--- config.mk ---
export PLATFORM = ihp-sg13g2
export DESIGN_NAME = reset_sequencer_flat
export DESIGN_NICKNAME = d
export VERILOG_FILES = /design/src/rtl/reset_sequencer_pkg.sv /design/src/rtl/reset_sequencer_if.sv /design/src/rtl/reset_sequencer_seq_tick_timer.sv /design/src/rtl/reset_sequencer.sv /design/src/flat_wrapper.sv
export SDC_FILE = /design/constraint.sdc
export NUM_CORES = 1
export LEC_CHECK = 0
export ABC_AREA = 1
export BUFFER_PORTS_ARGS = -buffer_cell sg13g2_buf_1
export CORE_MARGIN = 25
export CORE_UTILIZATION = 57
export CTS_CLUSTER_DIAMETER = 80
export DETAILED_ROUTE_END_ITERATION = 8
export PLACE_DENSITY_LB_ADDON = 0.05
export SYNTH_ARGS = -nofsm -noshare
export SYNTH_HDL_FRONTEND = slang
export SYNTH_SLANG_ARGS = --single-unit
--- constraint.sdc ---
create_clock -name clk -period 1.6 [get_ports clk]
set_clock_uncertainty 0.1 [all_clocks]
set_input_delay 0.08 -clock clk [delete_from_list [all_inputs] [get_ports clk]]
set_output_delay 0.08 -clock clk [all_outputs]
set_load 0.05 [all_outputs]
--- src/rtl/reset_sequencer_pkg.sv ---
// Shared definitions for the reset sequencer: FSM encoding, CSR offsets and CTRL bit layout.
package reset_sequencer_pkg;

  typedef enum logic [2:0] {
    ST_IDLE,
    ST_ASSERT,
    ST_WAIT,
    ST_RELEASE,
    ST_DONE
  } seq_state_t;

  localparam logic [4:0] CTRL_OFS  = 5'd0;
  localparam logic [4:0] DELAY_OFS = 5'd1;
  localparam logic [4:0] FORCE_OFS = 5'd2;

  localparam int unsigned CTRL_RESTART = 0;
  localparam int unsigned CTRL_BUSY    = 1;
  localparam int unsigned CTRL_STEP_LO = 4;
  localparam int unsigned CTRL_STEP_HI = 6;
  localparam int unsigned CTRL_DONE    = 7;

  function automatic logic [7:0] ctrl_word(input logic busy, input logic [2:0] step,
                                           input logic done);
    logic [7:0] w;
    w = '0;
    w[CTRL_BUSY] = busy;
    w[CTRL_STEP_HI:CTRL_STEP_LO] = step;
    w[CTRL_DONE] = done;
    return w;
  endfunction

endpackage

--- src/rtl/reset_sequencer_if.sv ---
// CSR register-bus bundle between the I2C-slave register file (master) and the sequencer (slave).
interface reset_sequencer_if;

  logic [4:0] csr_a;
  logic [7:0] csr_di;
  logic       csr_we;
  logic [7:0] csr_do;

  modport master (output csr_a, output csr_di, output csr_we, input csr_do);
  modport slave  (input csr_a, input csr_di, input csr_we, output csr_do);

endinterface

--- src/rtl/reset_sequencer_seq_tick_timer.sv ---
// ce-gated 8-bit step timer shared by the ASSERT and WAIT phases; saturates instead of wrapping.
module seq_tick_timer (
  input  logic       clk,
  input  logic       rst,
  input  logic       ce,
  input  logic       clear,
  input  logic [7:0] delay,
  output logic       expired
);

  logic [7:0] cnt;

  // Normally the comparison happens on a ce tick; a zero delay, or a delay
  // lowered below the running count, expires without waiting for ce.
  assign expired = (delay == '0) || (cnt > delay) || (ce && (cnt >= delay));

  always_ff @(posedge clk) begin
    if (rst || clear) begin
      cnt <= '0;
    end else if (ce && (cnt < delay)) begin
      cnt <= cnt + 8'd1;
    end
  end

endmodule

--- src/rtl/reset_sequencer.sv ---
// Staggered peripheral reset release with CSR control. Optional irq port: RESET_SEQUENCER_IRQ_EN.
module reset_sequencer
  import reset_sequencer_pkg::*;
#(
  parameter logic [4:0]  BASE_ADDR  = 5'h1d,
  parameter int unsigned NUM_RESETS = 6,
  parameter logic [7:0]  DFL_DELAY  = 8'd33
) (
  input  logic                  clk,
  input  logic                  rst,
  input  logic                  ce,
  input  logic                  start,
  input  logic [NUM_RESETS-1:0] hold,
  reset_sequencer_if.slave      csr,
  output logic [NUM_RESETS-1:0] rst_out,
  output logic                  done
`ifdef RESET_SEQUENCER_IRQ_EN
  ,
  output logic                  irq
`endif
);

  localparam logic [7:0] FORCE_MASK = 8'((9'd1 << NUM_RESETS) - 9'd1);
  localparam logic [2:0] LAST_STEP  = 3'(NUM_RESETS - 1);

  seq_state_t            state;
  logic [2:0]            step;
  logic [NUM_RESETS-1:0] seq_rst;
  logic [NUM_RESETS-1:0] seq_nxt;
  logic [7:0]            delay_q;
  logic [7:0]            force_q;
  logic [7:0]            force_nxt;
  logic [4:0]            ofs;
  logic                  sel;
  logic                  wr_ctrl;
  logic                  wr_delay;
  logic                  wr_force;
  logic                  trigger;
  logic                  counting;
  logic                  busy;
  logic                  expired;
  logic                  tmr_clear;

  assign ofs      = csr.csr_a - BASE_ADDR;
  assign sel      = (ofs <= FORCE_OFS);
  assign wr_ctrl  = csr.csr_we && sel && (ofs == CTRL_OFS);
  assign wr_delay = csr.csr_we && sel && (ofs == DELAY_OFS);
  assign wr_force = csr.csr_we && sel && (ofs == FORCE_OFS);

  assign trigger   = start || (wr_ctrl && csr.csr_di[CTRL_RESTART]);
  assign counting  = (state == ST_ASSERT) || (state == ST_WAIT);
  assign busy      = counting || (state == ST_RELEASE);
  assign tmr_clear = trigger || !counting || expired;
  assign force_nxt = wr_force ? (csr.csr_di & FORCE_MASK) : force_q;

  seq_tick_timer u_timer (
    .clk     (clk),
    .rst     (rst),
    .ce      (ce),
    .clear   (tmr_clear),
    .delay   (delay_q),
    .expired (expired)
  );

  // Next sequence mask is computed ahead of the FSM edge so rst_out, which is
  // registered, reflects a transition on the same clk the state changes.
  always_comb begin
    seq_nxt = seq_rst;
    if (trigger) begin
      seq_nxt = '1;
    end else begin
      case (state)
        ST_IDLE, ST_ASSERT: seq_nxt = '1;
        ST_WAIT:            if (expired) seq_nxt[step] = 1'b0;
        ST_DONE:            seq_nxt = '0;
        default:            ;
      endcase
    end
  end

  always_ff @(posedge clk) begin
    if (rst) begin
      state   <= ST_IDLE;
      step    <= '0;
      seq_rst <= '1;
      done    <= 1'b0;
      delay_q <= DFL_DELAY;
      force_q <= '0;
      rst_out <= '1;
    end else begin
      seq_rst <= seq_nxt;
      force_q <= force_nxt;
      rst_out <= seq_nxt | hold | force_nxt[NUM_RESETS-1:0];
      if (wr_delay) delay_q <= csr.csr_di;

      if (trigger) begin
        state <= ST_ASSERT;
        step  <= '0;
        done  <= 1'b0;
      end else begin
        case (state)
          ST_ASSERT: if (expired) state <= ST_WAIT;
          ST_WAIT:   if (expired) state <= ST_RELEASE;
          ST_RELEASE: begin
            if (step == LAST_STEP) begin
              state <= ST_DONE;
              step  <= '0;
              done  <= 1'b1;
            end else begin
              state <= ST_WAIT;
              step  <= step + 3'd1;
            end
          end
          default: ;
        endcase
      end
    end
  end

`ifdef RESET_SEQUENCER_IRQ_EN
  always_ff @(posedge clk) begin
    if (rst) begin
      irq <= 1'b0;
    end else begin
      irq <= !trigger && (state == ST_RELEASE) && (step == LAST_STEP);
    end
  end
`endif

  always_comb begin
    csr.csr_do = '0;
    if (sel) begin
      case (ofs)
        CTRL_OFS:  csr.csr_do = ctrl_word(busy, step, done);
        DELAY_OFS: csr.csr_do = delay_q;
        FORCE_OFS: csr.csr_do = force_q;
        default:   ;
      endcase
    end
  end

endmodule
--- src/flat_wrapper.sv ---
// flat-port wrapper written by rule: the top's interface ports become plain ports
module reset_sequencer_flat import reset_sequencer_pkg::*;
#(
  parameter logic [4:0]  BASE_ADDR  = 5'h1d,
  parameter int unsigned NUM_RESETS = 6,
  parameter logic [7:0]  DFL_DELAY  = 8'd33
)
  (clk, rst, ce, start, hold, rst_out, done, csr_csr_a, csr_csr_di, csr_csr_we, csr_csr_do);
  reset_sequencer_if csr_i ();
  input  logic clk;
  input  logic rst;
  input  logic ce;
  input  logic start;
  input  logic [NUM_RESETS-1:0] hold;
  output logic [NUM_RESETS-1:0] rst_out;
  output logic done;
  input wire logic [$bits(csr_i.csr_a)-1:0] csr_csr_a;
  input wire logic [$bits(csr_i.csr_di)-1:0] csr_csr_di;
  input wire logic [$bits(csr_i.csr_we)-1:0] csr_csr_we;
  output wire logic [$bits(csr_i.csr_do)-1:0] csr_csr_do;
  assign csr_i.csr_a = csr_csr_a;
  assign csr_i.csr_di = csr_csr_di;
  assign csr_i.csr_we = csr_csr_we;
  assign csr_csr_do = csr_i.csr_do;
  reset_sequencer #(.BASE_ADDR(BASE_ADDR), .NUM_RESETS(NUM_RESETS), .DFL_DELAY(DFL_DELAY)) u_core (.clk(clk), .rst(rst), .ce(ce), .start(start), .hold(hold), .csr(csr_i), .rst_out(rst_out), .done(done));
endmodule
==> reports/metrics.yaml <==
power_and_ir_drop:
  switching_share: 0.158
  finalPower_mw: 1.90
  irDropWorstVdd_uv: 4170
  p_per_area_mw_per_mm2: 372
  p_int_mw: 1.60
  clockPowerShare: 0.244
  leakage_nw: 141
  p_seq_frac: 0.707
  netSwitchingPower_uw: 301
  p_comb_frac: 0.049
timing:
  drv_fanout: 0
  holdWs_ps: 22.7
  fmax_mhz: 685
  hold_viol_final: 0
  finalCriticalPeriod_ps: 1460
  finalCritPeriodShare: 0.912
  maxSlewHeadroom: 0.887
  max_slew.worst_pin.slew_ps: 283
  rsz0062_at_grt: "no"
  slew_violations: 0
  fin_setup_tns_ps: 0
  setup_viol: 0
  setup_ws_ps: 141
place:
  portBuffers: 38
  dpl-instance-area_mm2: 0.00471
  place_congestion: 0.548
  dp_slack_ps: 74.5
  hpwl_mm: 6.38
  place_inst: 365
synthesis:
  yosys.area_share.simple: 0.314
  synthCells: 284
  yosys-top-cells-area: "dfrbpq_1 (49%), nand2_1 (9.0%), o21ai_1 (5.0%)"
  synth_top_area_cell: "dfrbpq_1"
  ys_ff_latch: 41
  ys_types: 30
  synth_xor_area_frac: 0.00351
  synth-compound-area-share: 0.119
  ys.warnings.count: 1
  synth_comb_area_leader: "simple AND/OR/NAND/NOR gates"
  netlist.area_leader.share: 0.486
  synthMuxAreaShare: 0
  syn_area_per_cell_um2: 14.6
  seq_area_frac_synth: 0.486
  syn-cell-area_mm2: 0.00414
cells_and_area:
  diodes: 0
  utilization: 0.728
  drive_gt1_frac: 0.136
  fin_nets: 415
  final_cells: 396
  fin_area_mm2: 0.00512
  area_growth_pct: 23.7
clock_network:
  clockBufferDepth: 2
  cts_tree: "done"
  cts.clk_slew.worst_paths_ps: 50
  insertion_delay_ps: 230
  htreeDepth: 3
  cts.sinks: 41
  numCtsBuffers: 9
  root_buffer: "buf_4"
global_routing:
  grt_pass1_vias: 2133
  grtUsageTotal: 0.0637
  grt_pass1_wl_mm: 12.7
  antenna_found_initial: 0
  grt-ovfl-total: 0
  grt_max_degree: 9
floorplan:
  die_h_um: 135
  die_w_um: 135
  io_pins: 39
  num_rows: 22
  tap-cell-count: 0
  die_area_mm2: 0.0183
  fp.coreArea_mm2: 0.00703
  initial_core_util: 0.589
setup_path:
  crit_path_end_kind: "register"
  r2r_start: "u_core.delay_q[6]"
  worst-setup-path-type: "register to register"
  cp-start-kind: "register"
  required_ps: 1600
  rrSetupSlack_ps: 140
  startpoint: "u_core.delay_q[6]"
  crit_fanout: 8
  crit_arrival_ps: 1460
run:
  drv_cap: 0
drt:
  drt_iter0_markers: 81
  postRouteWirelength_mm: 8.05
  drt_pass1_iterations: 4
  viasPerCell: 5.19
  antenna_left: 0
  routedWlPerCell_um: 20.3
  route.vias.total: 2057
  drc: 0
worst_hold_path:
  hold_class: "primary input to register"
  min_from: "csr_csr_di[0]"
status:
  status: "completed"
[placed cells by master, fill, tap and decap left out, drive strengths merged, types with 8 or more instances in the layout]
cell         count
a21oi           24
dfrbpq          41
tiehi           41
dlygate4sd3     14
nand2           61
nor4             8
buf             55
nand3           11
inv             49
nor2            33
o21ai           23
nor3            16
[layout make-up]
cell class                      count  area [um^2]
Clock buffer                        9          131
Timing Repair Buffer               60          566
Sequential cell                    41         2010
Inverter                           42          272
Tie cell                           41          298
Clock inverter                      7         38.1
Multi-Input combinational cell    196         1800
Fill cell                         355         1910
[registers in the layout (all words and copies together) (netlist names)]
signal	cells
u_core.delay_q	8
u_core.u_timer.cnt	8
u_core.seq_rst	6
u_core.step	3
u_core.done	1
u_core.force_q	6
u_core.rst_out	6
u_core.state	3
[cells in the mapped netlist, drive strengths merged]
| cell | count |
|---|---|
| nand4 | 2 |
| nand2b | 5 |
| nor2 | 33 |
| o21ai | 23 |
| a22oi | 1 |
| xnor2 | 1 |
| nand3 | 11 |
| inv | 42 |
| buf | 4 |
| nand2 | 61 |
| a21o | 3 |
| and3 | 1 |
| dfrbpq | 41 |
| a21oi | 24 |
| nor4 | 8 |
| nor3 | 16 |
| nor2b | 4 |
| and2 | 2 |
| tiehi | 1 |
| nand3b | 1 |
[cells by family (layout without fill, tap and decap cells)]
kind of cell,Yosys count,in the layout
buf+inv,46,118
other cells,1,41
xor+xnor,1,1
compound gates,51,51
flops,41,41
simple gates,144,144
[worst max-delay path: stages (launching register included)]
cell and delay (ps):
dfrbpq_1 240, inv_4 50, nand2_2 30, o21ai_1 80
nor4_2 140, nand4_1 170, nand2_2 60, nand2_2 60
buf_2 120, o21ai_1 130, nand2_1 70, a21oi_1 80
[routing by layer]
layer	GRT usage	vias up	wire length [um]
Metal4	0	0	263
Metal1	-	1134	-
Metal3	0.112	44	3880
Metal5	0	-	0
Metal2	0.146	879	3900
[power groups by stage]
stage / clock (mW) / combinational, mW / sequential [mW]
after floorplan: 0 / 0.0438 / 1.36
after global placement: 0 / 0.0693 / 1.36
after detailed placement: 0 / 0.0702 / 1.36
after CTS: 0.476 / 0.0911 / 1.34
after global routing: 0.523 / 0.104 / 1.34
final: 0.464 / 0.0936 / 1.34
[worst paths after layout]
path                  endpoint  depth (start not counted)
min reg2reg  u_core.seq_rst[5]                          2
max reg2reg    u_core.state[0]                         11
max            u_core.state[0]                         11
min          u_core.delay_q[0]                          3
[what timing repair did]
action | in CTS | in global routing
setup endpoints to repair | 0 | 5
gates resized for setup | 0 | 1
hold buffers | 14 | 0
setup buffers | 0 | 1
hold endpoints to repair | 14 | 0
Note: power is estimated with default switching activity, not from simulation.
